===== src/rtl/logic_accum.sv =====
// logic_accum: selectable bitwise operation unit with valid/ready handshakes.
// Pairwise mode computes In1 op In2 once per beat; reduce mode folds a
// multi-beat In1 stream into one result, force-closing at MAX_BEATS beats.
// Optional build macro LOGIC_ACCUM_PARITY_EN adds OutParity (XOR of OutData).
module logic_accum #(
    parameter int unsigned WIDTH     = 8,
    parameter int unsigned MAX_BEATS = 16,
    parameter int unsigned CNT_W     = $clog2(MAX_BEATS + 1)
) (
    input  logic             Clk,
    input  logic             Rst,
    input  logic             InValid,
    output logic             InReady,
    input  logic [WIDTH-1:0] In1,
    input  logic [WIDTH-1:0] In2,
    input  logic             InLast,
    input  logic [2:0]       Op,
    input  logic             Mode,
    output logic             OutValid,
    input  logic             OutReady,
    output logic [WIDTH-1:0] OutData,
    output logic [CNT_W-1:0] OutBeats,
    output logic             OutOvf
`ifdef LOGIC_ACCUM_PARITY_EN
    ,
    output logic             OutParity
`endif
);

    typedef enum logic [1:0] {StIdle, StAcc, StHold} state_e;

    state_e             state_q, state_d;
    logic [WIDTH-1:0]   acc_q, acc_d;
    logic [CNT_W-1:0]   cnt_q, cnt_d;
    logic [2:0]         op_q, op_d;
    logic [WIDTH-1:0]   data_q, data_d;
    logic [CNT_W-1:0]   beats_q, beats_d;
    logic               ovf_q, ovf_d;
    logic               beat;
    logic [WIDTH-1:0]   fold;
    logic [CNT_W-1:0]   cnt_inc;

    // Non-inverting core of each op; pass (6-7) keeps the first operand.
    function automatic logic [WIDTH-1:0] base_op(input logic [2:0] op,
                                                 input logic [WIDTH-1:0] a,
                                                 input logic [WIDTH-1:0] b);
        case (op)
            3'd0, 3'd3: base_op = a & b;
            3'd1, 3'd4: base_op = a | b;
            3'd2, 3'd5: base_op = a ^ b;
            default:    base_op = a;
        endcase
    endfunction

    // NAND/NOR/XNOR are the base result inverted once at the end.
    function automatic logic [WIDTH-1:0] finish_op(input logic [2:0] op,
                                                   input logic [WIDTH-1:0] v);
        finish_op = (op == 3'd3 || op == 3'd4 || op == 3'd5) ? ~v : v;
    endfunction

    // Ready whenever no result is stuck waiting; held low through reset.
    always_comb begin
        InReady = ~Rst & ((state_q != StHold) | OutReady);
        beat    = InValid & InReady;
        fold    = base_op(op_q, acc_q, In1);
        cnt_inc = cnt_q + CNT_W'(1);
    end

    // Next-state logic: HOLD with retire behaves exactly like IDLE.
    always_comb begin
        state_d = state_q;
        acc_d   = acc_q;
        cnt_d   = cnt_q;
        op_d    = op_q;
        data_d  = data_q;
        beats_d = beats_q;
        ovf_d   = ovf_q;
        unique case (state_q)
            StIdle, StHold: begin
                if (state_q == StHold && OutReady && !beat) begin
                    state_d = StIdle;
                end
                if (beat) begin
                    op_d = Op;
                    if (!Mode) begin
                        data_d  = finish_op(Op, base_op(Op, In1, In2));
                        beats_d = CNT_W'(1);
                        ovf_d   = 1'b0;
                        state_d = StHold;
                    end else begin
                        acc_d = In1;
                        cnt_d = CNT_W'(1);
                        if (InLast) begin
                            data_d  = finish_op(Op, In1);
                            beats_d = CNT_W'(1);
                            ovf_d   = 1'b0;
                            state_d = StHold;
                        end else begin
                            state_d = StAcc;
                        end
                    end
                end
            end
            StAcc: begin
                if (beat) begin
                    acc_d = fold;
                    cnt_d = cnt_inc;
                    if (InLast || cnt_inc == CNT_W'(MAX_BEATS)) begin
                        data_d  = finish_op(op_q, fold);
                        beats_d = cnt_inc;
                        ovf_d   = ~InLast;
                        state_d = StHold;
                    end
                end
            end
            default: state_d = StIdle;
        endcase
    end

    // State and result registers, cleared asynchronously.
    always_ff @(posedge Clk or posedge Rst) begin
        if (Rst) begin
            state_q <= StIdle;
            acc_q   <= '0;
            cnt_q   <= '0;
            op_q    <= '0;
            data_q  <= '0;
            beats_q <= '0;
            ovf_q   <= 1'b0;
        end else begin
            state_q <= state_d;
            acc_q   <= acc_d;
            cnt_q   <= cnt_d;
            op_q    <= op_d;
            data_q  <= data_d;
            beats_q <= beats_d;
            ovf_q   <= ovf_d;
        end
    end

    assign OutValid = (state_q == StHold);
    assign OutData  = data_q;
    assign OutBeats = beats_q;
    assign OutOvf   = ovf_q;

`ifdef LOGIC_ACCUM_PARITY_EN
    logic parity_q;

    // Parity tracks the result register so it is stable alongside it.
    always_ff @(posedge Clk or posedge Rst) begin
        if (Rst) begin
            parity_q <= 1'b0;
        end else begin
            parity_q <= ^data_d;
        end
    end

    assign OutParity = parity_q;
`endif

endmodule


===== config.mk =====
export PLATFORM = asap7
export DESIGN_NAME = logic_accum
export DESIGN_NICKNAME = d
export VERILOG_FILES = /design/src/rtl/logic_accum.sv
export SDC_FILE = /design/constraint.sdc
export NUM_CORES = 1
export LEC_CHECK = 0
export BUFFER_PORTS_ARGS = -buffer_cell BUFx2_ASAP7_75t_R
export CORE_MARGIN = 2
export CORE_UTILIZATION = 30
export CORNER = BC
export DETAILED_ROUTE_END_ITERATION = 10
export GPL_ROUTABILITY_DRIVEN = 0
export PLACE_DENSITY = 0.51
export SLEW_MARGIN = 20
export SYNTH_ARGS = -nofsm -noshare
export SYNTH_HDL_FRONTEND = slang
export SYNTH_SLANG_ARGS = --single-unit

===== constraint.sdc =====
# times in ps, capacitances in fF
create_clock -name Clk -period 550 [get_ports Clk]
set_input_delay 110 -clock Clk [delete_from_list [all_inputs] [get_ports Clk]]
set_output_delay 110 -clock Clk [all_outputs]
set_load 5 [all_outputs]

==> insert_results.sql, run 1 <==
INSERT INTO impl_metrics (metric_group, metric, value, unit) VALUES
('sta', 'final.period_utilization', '51.2', '%'),
('logic_synthesis', 'top_ff_cell_synth', 'DFFASRHQNx1_ASAP7_75t_R', ''),
('sta', 'timing.setup.tns', '0', 'ps'),
('clocking', 'clkTransAtPathRegs', '17', 'ps'),
('logic_synthesis', 'number_of_distinct_standard_cells_referenced_by_the_synthesized_netlist', '36', ''),
('clocking', 'root_buffer', 'BUFx4_ASAP7_75t_R', ''),
('sta', 'timing.final.setup_violations', '0', ''),
('drt', 'detail_route.wl_per_cell', '2.12', 'um'),
('setup_path', 'startpoint_type', 'flop', ''),
('drt', 'route.detailed.vias_per_inst', '7.05', ''),
('setup_path', 'crit_path_max_incr_delay', '73', 'ps'),
('drt', 'drt_first_iter_violations', '193', ''),
('grt', 'grt-ovfl-total', '0', ''),
('grt', 'grt_pass1_vias', '3222', ''),
('setup_path', 'path_cells', 'NOR2x2 -> AOI21x1 -> BUFx2', ''),
('setup_path', 'r2r_end', 'OutData[1]', ''),
('floorplan', 'placeableCoreArea', '144', 'um^2'),
('floorplan', 'io_pins', '41', ''),
('setup_path', 'worst-r2r-setup-slack', '303', 'ps'),
('setup_path', 'crit_type', 'reg2out', ''),
('layout', 'nets', '428', ''),
('drt', 'route.detailed.drc', '0', ''),
('layout', 'final_layout_size_suffix_gt1_share', '31.4', '%'),
('layout', 'layout.cells.most_common', 'AO21x1_ASAP7_75t_R', ''),
('sta', 'worst_slew_margin_rel', '66.7', '%'),
('sta', 'final_period_minus_worst_setup_slack', '281', 'ps'),
('floorplan', 'die_height', '16.2', 'um'),
('logic_synthesis', 'post_synth_inst_count', '352', ''),
('layout', 'post_layout_utilization_of_the_core', '34.9', '%'),
('sta', 'max_freq', '3.55', 'GHz'),
('clocking', 'post_cts.repair.setup_buffers', '0', ''),
('drt', 'postRouteWirelength', '1050', 'um'),
('floorplan', 'initial_core_util', '31.1', '%'),
('grt', 'grt_first_pass_wirelength', '1640', 'um'),
('sta', 'report.final.slew_viol_count', '0', ''),
('sta', 'tightest_slew', '107', 'ps'),
('sta', 'final_hold_viol_count', '0', ''),
('min_path', 'hold_start', 'OutBeats[0]', ''),
('setup_path', 'cp_slowest_cell', 'DFFASRHQNx1_ASAP7_75t_R', ''),
('place', 'dp_hpwl', '792', 'um'),
('clocking', 'cts-htree-levels', '2', ''),
('floorplan', 'die-area', '262', 'um^2'),
('setup_path', 'reg2reg_from', 'state_q[1]', ''),
('floorplan', 'die_w', '16.2', 'um'),
('min_path', 'hold-path-cell-count', '1', ''),
('grt', 'grt_start_max_net_pins', '34', ''),
('min_path', 'whs_endpoint', 'OutBeats[0]', ''),
('logic_synthesis', 'synth.yosys.seq_area_share', '27.2', '%'),
('setup_path', 'worstRegToRegCells', '5', ''),
('clocking', 'numClockSinks', '32', ''),
('drt', 'ant_nets', '0', ''),
('layout', 'num_antenna_cells', '0', ''),
('clocking', 'cts-resized-gates', '0', ''),
('pwr', 'p_per_area', '10300', 'nW/um^2'),
('clocking', 'cts_buffers', '5', ''),
('place', 'placement.io_buffers', '40', ''),
('sta', 'fin_skew', '2.09', 'ps'),
('grt', 'total_track_usage', '4.77', '%'),
('logic_synthesis', 'postSynthRegisterBits', '32', ''),
('layout', 'fill_cells', '727', ''),
('setup_path', 'critical_path_arrival', '171', 'ps'),
('logic_synthesis', 'synth-async-reset-ratio', '100', '%'),
('drt', 'drt_pre_antenna_iters', '5', ''),
('setup_path', 'required', '440', 'ps'),
('pwr', 'vdd_ir_drop_max', '1910', 'uV'),
('min_path', 'worst_min_delay_path_class', 'reg2reg', ''),
('pwr', 'leakagePower', '0.0252', 'uW'),
('setup_path', 'crit_fanout', '9', ''),
('logic_synthesis', 'syn-mean-instance-area', '0.127', 'um^2'),
('floorplan', 'rows', '44', ''),
('logic_synthesis', 'synth_area', '44.7', 'um^2'),
('setup_path', 'critical_path_buffers_and_inverters', '1', ''),
('flow_run', 'max_cap_viol_count', '0', ''),
('drt', 'num_vias', '3467', ''),
('clocking', 'hold_buffers', '0', ''),
('clocking', 'ctsLongestPathBuffers', '2', ''),
('layout', 'layout_common_cells', 'AO21x1_ASAP7_75t_R (42), BUFx2_ASAP7_75t_R (41), INVx1_ASAP7_75t_R (37)', ''),
('clocking', 'worst_skew_pair.late_latency', '41', 'ps'),
('logic_synthesis', 'synth.yosys.warnings', '1', ''),
('setup_path', 'crit_path_end_kind', 'primary output', ''),
('layout', 'area_growth', '12.2', '%'),
('sta', 'rsz0062_at_grt', 'no', ''),
('clocking', 'cts_tree', 'built', ''),
('run_status', 'outcome', 'finished clean', ''),
('setup_path', 'path_delay_family', 'flip-flops', '');
## how the worst max path moves through the flow
stage	start	slack [ps]	to	cells past startpoint
2_1_floorplan	Rst	256	state_q[1]	6
3_3_place_gp	Op[0]	237	OutData[5]	7
3_5_place_dp	Op[0]	234	OutData[5]	7
4_1_cts	state_q[1]	268	InReady	3
5_1_grt	state_q[1]	262	InReady	3
6_report	state_q[1]	269	InReady	3
## metrics by stage
| step | total power, uW | hold WS [ps] | cell area [um^2] | instances | worst slack, ps |
|---|---|---|---|---|---|
| after floorplan | 414 | 37.1 | 46.0 | 383 | 256 |
| after global placement | 449 | 38.6 | 49.2 | 484 | 237 |
| after detailed placement | 451 | 39.0 | 49.2 | 484 | 234 |
| after CTS | 520 | 39.2 | 50.1 | 492 | 268 |
| after global routing | 537 | 40.8 | 50.1 | 492 | 262 |
| final | 515 | 39.2 | 50.1 | 492 | 269 |
## worst reg2reg max path, stage by stage (launching register included)
cell	delay (ps)
DFFASRHQNx1_ASAP7_75t_R	73
NOR2x2_ASAP7_75t_R	24
AOI211x1_ASAP7_75t_R	36
OAI21x1_ASAP7_75t_R	58
AND2x2_ASAP7_75t_R	33
AOI221x1_ASAP7_75t_R	11
## sequential cells by signal (all words and copies together), names as in the netlist
name / flops
cnt_q: 5
acc_q: 8
OutData: 8
state_q: 2
op_q: 3
OutOvf: 1
OutBeats: 5
## power breakdown
| group | leakage (uW) | switching [uW] | internal (uW) |
|---|---|---|---|
| clock network | 0.000701 | 32.0 | 37.2 |
| registers | 0.00382 | 39.7 | 126 |
| logic | 0.0206 | 139 | 141 |
## final cells by class
type / instances / area (um^2) / share of cell area (%)
multi-input combinational: 253 / 28.4 / 56.8
inverter: 38 / 1.68 / 3.35
clock inverter: 1 / 0.0729 / 0.145
clock buffer: 7 / 0.816 / 1.63
timing repair buffer: 41 / 3.00 / 5.99
tie: 32 / 1.40 / 2.79
tap: 88 / 2.57 / 5.12
sequential: 32 / 12.1 / 24.2
## synth_stat cells (2+ instances only)
master / n / area share, %
BUFx6f_ASAP7_75t_R: 2 / 0.65
NAND2x1_ASAP7_75t_R: 17 / 3.3
NOR2x1_ASAP7_75t_R: 15 / 2.9
NOR2x2_ASAP7_75t_R: 3 / 0.98
XNOR2x1_ASAP7_75t_R: 2 / 0.78
BUFx3_ASAP7_75t_R: 6 / 1.2
XOR2x2_ASAP7_75t_R: 12 / 4.3
AO22x1_ASAP7_75t_R: 6 / 1.8
AOI221x1_ASAP7_75t_R: 8 / 3.7
AND3x1_ASAP7_75t_R: 11 / 2.2
AND4x1_ASAP7_75t_R: 16 / 3.7
OA211x2_ASAP7_75t_R: 9 / 2.4
AND2x2_ASAP7_75t_R: 16 / 3.1
MAJx2_ASAP7_75t_R: 5 / 1.5
XNOR2x2_ASAP7_75t_R: 3 / 1.1
OAI21x1_ASAP7_75t_R: 13 / 3.4
BUFx2_ASAP7_75t_R: 18 / 2.9
AOI21x1_ASAP7_75t_R: 8 / 2.1
AOI22x1_ASAP7_75t_R: 2 / 0.65
INVx1_ASAP7_75t_R: 37 / 3.6
OR3x1_ASAP7_75t_R: 6 / 1.2
OA21x2_ASAP7_75t_R: 24 / 5.5
BUFx4f_ASAP7_75t_R: 2 / 0.52
AO221x1_ASAP7_75t_R: 26 / 8.5
OR2x2_ASAP7_75t_R: 2 / 0.39
DFFASRHQNx1_ASAP7_75t_R: 32 / 27
AO21x1_ASAP7_75t_R: 42 / 8.2
## kinds of logic after synthesis
| family | Yosys count | share of synthesized area (%) |
|---|---|---|
| compound gates | 141 | 37.1 |
| simple gates | 90 | 19.0 |
| buf+inv | 66 | 9.04 |
| flops | 32 | 27.2 |
| xor+xnor | 17 | 6.17 |
| fa+ha+maj | 5 | 1.47 |
| other cells | 1 | 0.0979 |
## metal layers
layer / track usage (%) / wire [um] / vias up
M2: 10.9 / 423 / 1908
M5: 1.00 / 33 / 0
M1: - / - / 1343
M3: 9.57 / 509 / 182
M6: 0 / 0 / 0
M7: 0 / 0 / -
M4: 1.52 / 79 / 34
No activity file was read; power rests on OpenSTA's default activity.
==> run 2: changes to the inputs <==
- ABC_AREA: default -> 1
- PLACE_DENSITY: 0.51 -> 0.52
- clock period: 550 -> 250 ps (I/O delays scaled with it)
==> insert_results.sql, run 2 <==
INSERT INTO impl_metrics (metric_group, metric, value, unit) VALUES
('clocking', 'post_cts.repair.setup_buffers', '0', ''),
('setup_path', 'reg2reg_from', 'state_q[0]', ''),
('drt', 'num_vias', '3658', ''),
('logic_synthesis', 'postSynthRegisterBits', '32', ''),
('logic_synthesis', 'yosys-top-cells-count', 'INVx1_ASAP7_75t_R (64), NOR2x1_ASAP7_75t_R (51), AOI21x1_ASAP7_75t_R (50)', ''),
('floorplan', 'die_height', '17.0', 'um'),
('drt', 'postRouteWirelength', '1130', 'um'),
('layout', 'num_antenna_cells', '0', ''),
('clocking', 'cts-resized-gates', '0', ''),
('drt', 'route.detailed.vias_per_inst', '6.20', ''),
('layout', 'area_growth', '14.8', '%'),
('setup_path', 'worstRegToRegCells', '10', ''),
('logic_synthesis', 'yosys.cell_count.top_type', 'INVx1_ASAP7_75t_R', ''),
('grt', 'grt_start_max_net_pins', '33', ''),
('clocking', 'hold_buffers', '0', ''),
('layout', 'fill_cells', '830', ''),
('setup_path', 'cp_num_cells', '10', ''),
('layout', 'layout_common_cells', 'INVx1_ASAP7_75t_R (63), NOR2x1_ASAP7_75t_R (51), AOI21x1_ASAP7_75t_R (50)', ''),
('pwr', 'p_per_area', '28100', 'nW/um^2'),
('logic_synthesis', 'synth.top_cell.area_share', '24.1', '%'),
('clocking', 'numClockSinks', '32', ''),
('min_path', 'worst_min_delay_path_class', 'in2reg', ''),
('place', 'dp_hpwl', '919', 'um'),
('setup_path', 'crit_end', 'OutData[4]', ''),
('floorplan', 'die_w', '17.0', 'um'),
('sta', 'max_freq', '4.37', 'GHz'),
('place', 'post_dp_cell_area', '56.7', 'um^2'),
('logic_synthesis', 'top_ff_cell_synth', 'DFFASRHQNx1_ASAP7_75t_R', ''),
('clocking', 'cts_buffers', '5', ''),
('setup_path', 'cp_slowest_cell', 'DFFASRHQNx1_ASAP7_75t_R', ''),
('layout', 'design_area', '57.8', 'um^2'),
('floorplan', 'rows', '47', ''),
('grt', 'total_track_usage', '4.89', '%'),
('clocking', 'cts_tree', 'built', ''),
('setup_path', 'required', '279', 'ps'),
('setup_path', 'r2r_end', 'OutData[4]', ''),
('clocking', 'clkTransAtPathRegs', '17', 'ps'),
('logic_synthesis', 'post_synth_inst_count', '420', ''),
('setup_path', 'crit_type', 'reg2reg', ''),
('clocking', 'ctsLongestPathBuffers', '2', ''),
('floorplan', 'initial_core_util', '30.9', '%'),
('setup_path', 'startpoint_type', 'flop', ''),
('sta', 'timing.setup.tns', '0', 'ps'),
('logic_synthesis', 'synth-async-reset-ratio', '100', '%'),
('sta', 'final_hold_viol_count', '0', ''),
('run_status', 'outcome', 'finished clean', ''),
('logic_synthesis', 'synth_top_area_cell', 'DFFASRHQNx1_ASAP7_75t_R', ''),
('setup_path', 'path_cells', 'INVx2 -> NOR2x2 -> NAND2x2 -> AND3x4 -> NAND2x2 -> OAI21x1 -> NAND2x2 -> BUFx3 -> AND2x2 -> AOI21x1', ''),
('setup_path', 'crit_path_end_kind', 'flop', ''),
('layout', 'nets', '520', ''),
('sta', 'timing.final.setup_violations', '0', ''),
('logic_synthesis', 'synth.yosys.warnings', '1', ''),
('layout', 'final-seq-area', '12.1', 'um^2'),
('logic_synthesis', 'synth.yosys.seq_area_share', '24.1', '%'),
('sta', 'fin_skew', '2.80', 'ps'),
('setup_path', 'critical_path_arrival', '258', 'ps'),
('sta', 'rsz0062_at_grt', 'no', ''),
('floorplan', 'die-area', '288', 'um^2'),
('sta', 'final_period_minus_worst_setup_slack', '229', 'ps'),
('setup_path', 'crit_path_start', 'state_q[0]', ''),
('floorplan', 'io_pins', '41', ''),
('setup_path', 'path_delay_family', 'simple AND/OR/NAND/NOR gates', ''),
('drt', 'top_signal_layer_used', 'M5', ''),
('logic_synthesis', 'synth_area', '50.4', 'um^2'),
('drt', 'ant_nets', '0', ''),
('drt', 'm3_length', '543', 'um'),
('drt', 'routed-wl-m4', '84', 'um'),
('floorplan', 'placeableCoreArea', '163', 'um^2'),
('pwr', 'total_power', '1630', 'uW'),
('clocking', 'cts-htree-levels', '2', ''),
('layout', 'layout.cells.most_common', 'INVx1_ASAP7_75t_R', ''),
('grt', 'grt_pass1_vias', '3499', ''),
('flow_run', 'max_cap_viol_count', '0', ''),
('logic_synthesis', 'syn-mean-instance-area', '0.120', 'um^2'),
('drt', 'drt_first_iter_violations', '98', ''),
('clocking', 'root_buffer', 'BUFx4_ASAP7_75t_R', ''),
('pwr', 'leakagePower', '0.0295', 'uW'),
('layout', 'multi_input_logic_area', '32.9', 'um^2'),
('drt', 'detail_route.wl_per_cell', '1.92', 'um'),
('clocking', 'worst_skew_pair.late_latency', '42', 'ps'),
('setup_path', 'crit_path_max_incr_delay', '47', 'ps'),
('sta', 'final.period_utilization', '91.4', '%'),
('logic_synthesis', 'synth.top_cells.by_area', 'DFFASRHQNx1_ASAP7_75t_R (24%), AOI21x1_ASAP7_75t_R (12%), OAI21x1_ASAP7_75t_R (11%)', ''),
('layout', 'post_layout_utilization_of_the_core', '35.4', '%'),
('drt', 'm2Wirelength', '481', 'um'),
('setup_path', 'critical_path_buffers_and_inverters', '2', ''),
('sta', 'report.final.slew_viol_count', '0', ''),
('grt', 'grt-ovfl-total', '0', ''),
('drt', 'route.detailed.drc', '0', ''),
('sta', 'tightest_slew', '82.9', 'ps'),
('sta', 'worst_slew_margin_rel', '74.1', '%'),
('sta', 'fin_hold_ws', '28.5', 'ps'),
('logic_synthesis', 'number_of_distinct_standard_cells_referenced_by_the_synthesized_netlist', '29', ''),
('pwr', 'vdd_ir_drop_max', '5780', 'uV'),
('setup_path', 'library_cell_appearing_most_often_on_the_critical_path', 'NAND2x2_ASAP7_75t_R', ''),
('setup_path', 'worst-r2r-setup-slack', '21', 'ps'),
('setup_path', 'crit_fanout', '13', ''),
('drt', 'drt_pre_antenna_iters', '2', ''),
('layout', 'final_layout_size_suffix_gt1_share', '24.4', '%'),
('place', 'placement.io_buffers', '40', ''),
('grt', 'grt_first_pass_wirelength', '1800', 'um');
run 2: cell count changes after synthesis, sizes merged, moves of 16 or more:
cell / before / now
NOR2: 18 / 55
AND4: 16 / 0
AO21: 42 / 22
NAND3: 0 / 24
INV: 38 / 69
OAI21: 13 / 47
NAND2: 17 / 34
AOI21: 8 / 50
AO221: 26 / 0
run 2: cell type report:
type,count,share of cell area (%)
inverter,69,5.50
clock inverter,1,0.177
timing repair buffer,56,7.57
sequential,32,21.0
tie,32,2.42
tap,94,4.74
clock buffer,7,1.69
multi-input combinational,299,56.9
run 2: worst min-delay path by stage:
stage / from / endpoint / slack [ps] / depth (start not counted)
after CTS: OutReady / state_q[1] / 28 / 4
final: OutReady / state_q[1] / 28 / 4
after detailed placement: OutBeats[0] / OutBeats[0] / 48 / 2
after global placement: OutBeats[4] / OutBeats[4] / 48 / 2
after global routing: OutReady / state_q[1] / 28 / 4
after floorplan: OutData[0] / OutData[0] / 48 / 2
run 2: worst min-delay path, delay by kind of cell:
kind	cells	cell delay (ps)
simple gates	2	16
buf+inv	2	17
run 2: power breakdown:
part	total [uW]	internal, uW	switching (uW)
clock network	180	105	75.3
logic	1080	390	689
registers	367	295	71.9
run 2: per-layer routing:
layer,vias up,GRT usage [%]
M5,0,0.977
M3,140,9.72
M1,1486,-
M2,2010,11.4
M7,-,0
M6,0,0
M4,22,1.58
run 2: cell families after synthesis:
kind of cell              synth area share, %
xor gates and xnor gates                0.318
AOI/OAI and AO/OA                        33.9
and+or+nand+nor                          31.2
buffers and inverters                    10.5
other                                  0.0869
DFF                                      24.1
run 2: per-stage QoR:
stage / setup WS [ps] / instances
3_5_place_dp: 16.5 / 582
3_3_place_gp: 18.8 / 582
6_report: 21.4 / 590
2_1_floorplan: 16.1 / 451
4_1_cts: 21.4 / 590
5_1_grt: 13.0 / 590
==> run 3: changes to the inputs <==
- CORE_UTILIZATION: 30 -> 54
- PLACE_DENSITY: 0.52 -> 0.81
==> insert_results.sql, run 3 (synthesis results as in run 2) <==
INSERT INTO impl_metrics (metric_group, metric, value, unit) VALUES
('layout', 'area_growth', '12.9', '%'),
('floorplan', 'io_pins', '41', ''),
('min_path', 'worst_min_delay_path_class', 'in2reg', ''),
('pwr', 'vdd_ir_drop_max', '7020', 'uV'),
('layout', 'nets', '521', ''),
('setup_path', 'crit_fanout', '16', ''),
('layout', 'final_layout_size_suffix_gt1_share', '24.5', '%'),
('sta', 'setup_slack', '23.1', 'ps'),
('clocking', 'numClockSinks', '32', ''),
('pwr', 'cell_internal_pwr', '748', 'uW'),
('drt', 'drt_first_iter_violations', '55', ''),
('sta', 'final_period_minus_worst_setup_slack', '227', 'ps'),
('floorplan', 'die_w', '13.7', 'um'),
('place', 'dp_hpwl', '847', 'um'),
('setup_path', 'required', '276', 'ps'),
('setup_path', 'worst-r2r-setup-slack', '23', 'ps'),
('clocking', 'cts-resized-gates', '0', ''),
('drt', 'num_vias', '3772', ''),
('min_path', 'hold-path-cell-count', '4', ''),
('drt', 'route.detailed.vias_per_inst', '6.65', ''),
('grt', 'grt-ovfl-total', '0', ''),
('grt', 'grt_start_max_net_pins', '33', ''),
('sta', 'report.final.slew_viol_count', '0', ''),
('sta', 'tightest_slew', '83.9', 'ps'),
('pwr', 'power.share.clock', '8.5', '%'),
('drt', 'route.detailed.drc', '0', ''),
('drt', 'detail_route.wl_per_cell', '1.86', 'um'),
('setup_path', 'crit_type', 'reg2reg', ''),
('floorplan', 'die-area', '187', 'um^2'),
('floorplan', 'die_height', '13.7', 'um'),
('pwr', 'leakagePower', '0.0293', 'uW'),
('min_path', 'whs_endpoint', 'state_q[1]', ''),
('sta', 'final.period_utilization', '90.8', '%'),
('pwr', 'p_per_area', '27900', 'nW/um^2'),
('clocking', 'root_buffer', 'BUFx2_ASAP7_75t_R', ''),
('clocking', 'cts_buffers', '5', ''),
('drt', 'drt_pre_antenna_iters', '4', ''),
('min_path', 'hold_start', 'OutReady', ''),
('clocking', 'ctsLongestPathBuffers', '2', ''),
('sta', 'final_hold_viol_count', '0', ''),
('layout', 'final-seq-area', '12.1', 'um^2'),
('setup_path', 'worstRegToRegCells', '10', ''),
('sta', 'rsz0062_at_grt', 'no', ''),
('drt', 'routed-wl-m4', '82', 'um'),
('layout', 'layout.cells.most_common', 'INVx1_ASAP7_75t_R', ''),
('sta', 'worst_slew_margin_rel', '73.8', '%'),
('drt', 'm3_length', '553', 'um'),
('drt', 'm2Wirelength', '382', 'um'),
('grt', 'grt_pass1_vias', '3591', ''),
('clocking', 'post_cts.repair.setup_buffers', '0', ''),
('setup_path', 'startpoint_type', 'flop', ''),
('setup_path', 'critical_path_arrival', '253', 'ps'),
('sta', 'max_freq', '4.41', 'GHz'),
('setup_path', 'r2r_end', 'OutData[3]', ''),
('sta', 'timing.final.setup_violations', '0', ''),
('sta', 'timing.setup.tns', '0', 'ps'),
('run_status', 'outcome', 'finished clean', ''),
('floorplan', 'rows', '35', ''),
('drt', 'ant_nets', '0', ''),
('flow_run', 'max_cap_viol_count', '0', ''),
('pwr', 'comb_power_share', '68.4', '%'),
('setup_path', 'crit_path_end_kind', 'flop', ''),
('layout', 'num_antenna_cells', '0', ''),
('place', 'preCtsSetupSlack', '13.8', 'ps'),
('clocking', 'clkTransAtPathRegs', '24', 'ps'),
('grt', 'grt_first_pass_wirelength', '1700', 'um'),
('pwr', 'switching_share', '52.9', '%'),
('clocking', 'worst_skew_pair.late_latency', '39', 'ps'),
('pwr', 'power_switching', '840', 'uW'),
('clocking', 'hold_buffers', '0', ''),
('layout', 'fill_cells', '492', ''),
('sta', 'fin_skew', '3.70', 'ps'),
('pwr', 'total_power', '1590', 'uW'),
('floorplan', 'placeableCoreArea', '90.3', 'um^2'),
('pwr', 'power_frac_seq', '23.1', '%'),
('setup_path', 'reg2reg_from', 'state_q[0]', ''),
('grt', 'total_track_usage', '7.05', '%'),
('clocking', 'cts-htree-levels', '2', ''),
('layout', 'multi_input_logic_area', '32.9', 'um^2'),
('layout', 'post_layout_utilization_of_the_core', '63.0', '%'),
('floorplan', 'initial_core_util', '55.8', '%'),
('place', 'placement.io_buffers', '40', ''),
('clocking', 'cts_tree', 'built', ''),
('layout', 'layout_common_cells', 'INVx1_ASAP7_75t_R (63), NOR2x1_ASAP7_75t_R (51), AOI21x1_ASAP7_75t_R (50)', ''),
('sta', 'fin_hold_ws', '31.2', 'ps'),
('drt', 'postRouteWirelength', '1050', 'um');
==> run 3: worst max-delay path by stage <==
stage / start / endpoint / slack [ps] / cells past startpoint
floorplan: state_q[0] / OutData[0] / 16 / 10
global placement: Op[1] / OutData[6] / 19 / 10
detailed placement: Op[1] / OutData[6] / 14 / 10
CTS: state_q[0] / OutData[3] / 22 / 10
global route: state_q[0] / OutData[3] / 11 / 10
finish: state_q[0] / OutData[3] / 23 / 10
==> run 3: final cells by class <==
type                       instances  area share (%)
multi-input combinational        299            57.9
sequential                        32            21.3
timing repair buffer              57            7.84
inverter                          69            5.59
tap                               70            3.59
tie                               32            2.46
clock buffer                       6            1.05
clock inverter                     2           0.282
==> run 3: metrics by stage <==
stage,area (um^2),instances
2_1_floorplan,51.7,451
3_3_place_gp,56.1,559
3_5_place_dp,56.1,559
4_1_cts,56.9,567
5_1_grt,56.9,567
6_report,56.9,567
==> run 3: power by group through the flow <==
| stage | sequential [uW] | combinational [uW] | clock (uW) |
|---|---|---|---|
| after floorplan | 350 | 967 | 0 |
| after global placement | 371 | 1070 | 0 |
| after detailed placement | 373 | 1090 | 0 |
| after CTS | 368 | 1090 | 136 |
| after global routing | 373 | 1140 | 142 |
| final | 367 | 1090 | 134 |
==> run 3: per-layer routing <==
layer,up-vias,track usage (%),share of wire [%]
M6,0,0,0
M1,1488,-,-
M7,-,0,0
M5,0,1.57,3.2
M4,36,1.49,7.8
M2,2057,15.5,36
M3,191,15.3,53
==> run 3: worst max-delay path, stage by stage (launching register included) <==
cell                     delay [ps]
DFFASRHQNx1_ASAP7_75t_R          48
INVx2_ASAP7_75t_R                10
NOR2x2_ASAP7_75t_R               10
NAND2x2_ASAP7_75t_R               9
AND3x4_ASAP7_75t_R               21
NAND2x2_ASAP7_75t_R               9
OAI21x1_ASAP7_75t_R              17
NAND2x2_ASAP7_75t_R              36
BUFx3_ASAP7_75t_R                28
AOI21x1_ASAP7_75t_R              12
AOI21x1_ASAP7_75t_R               9
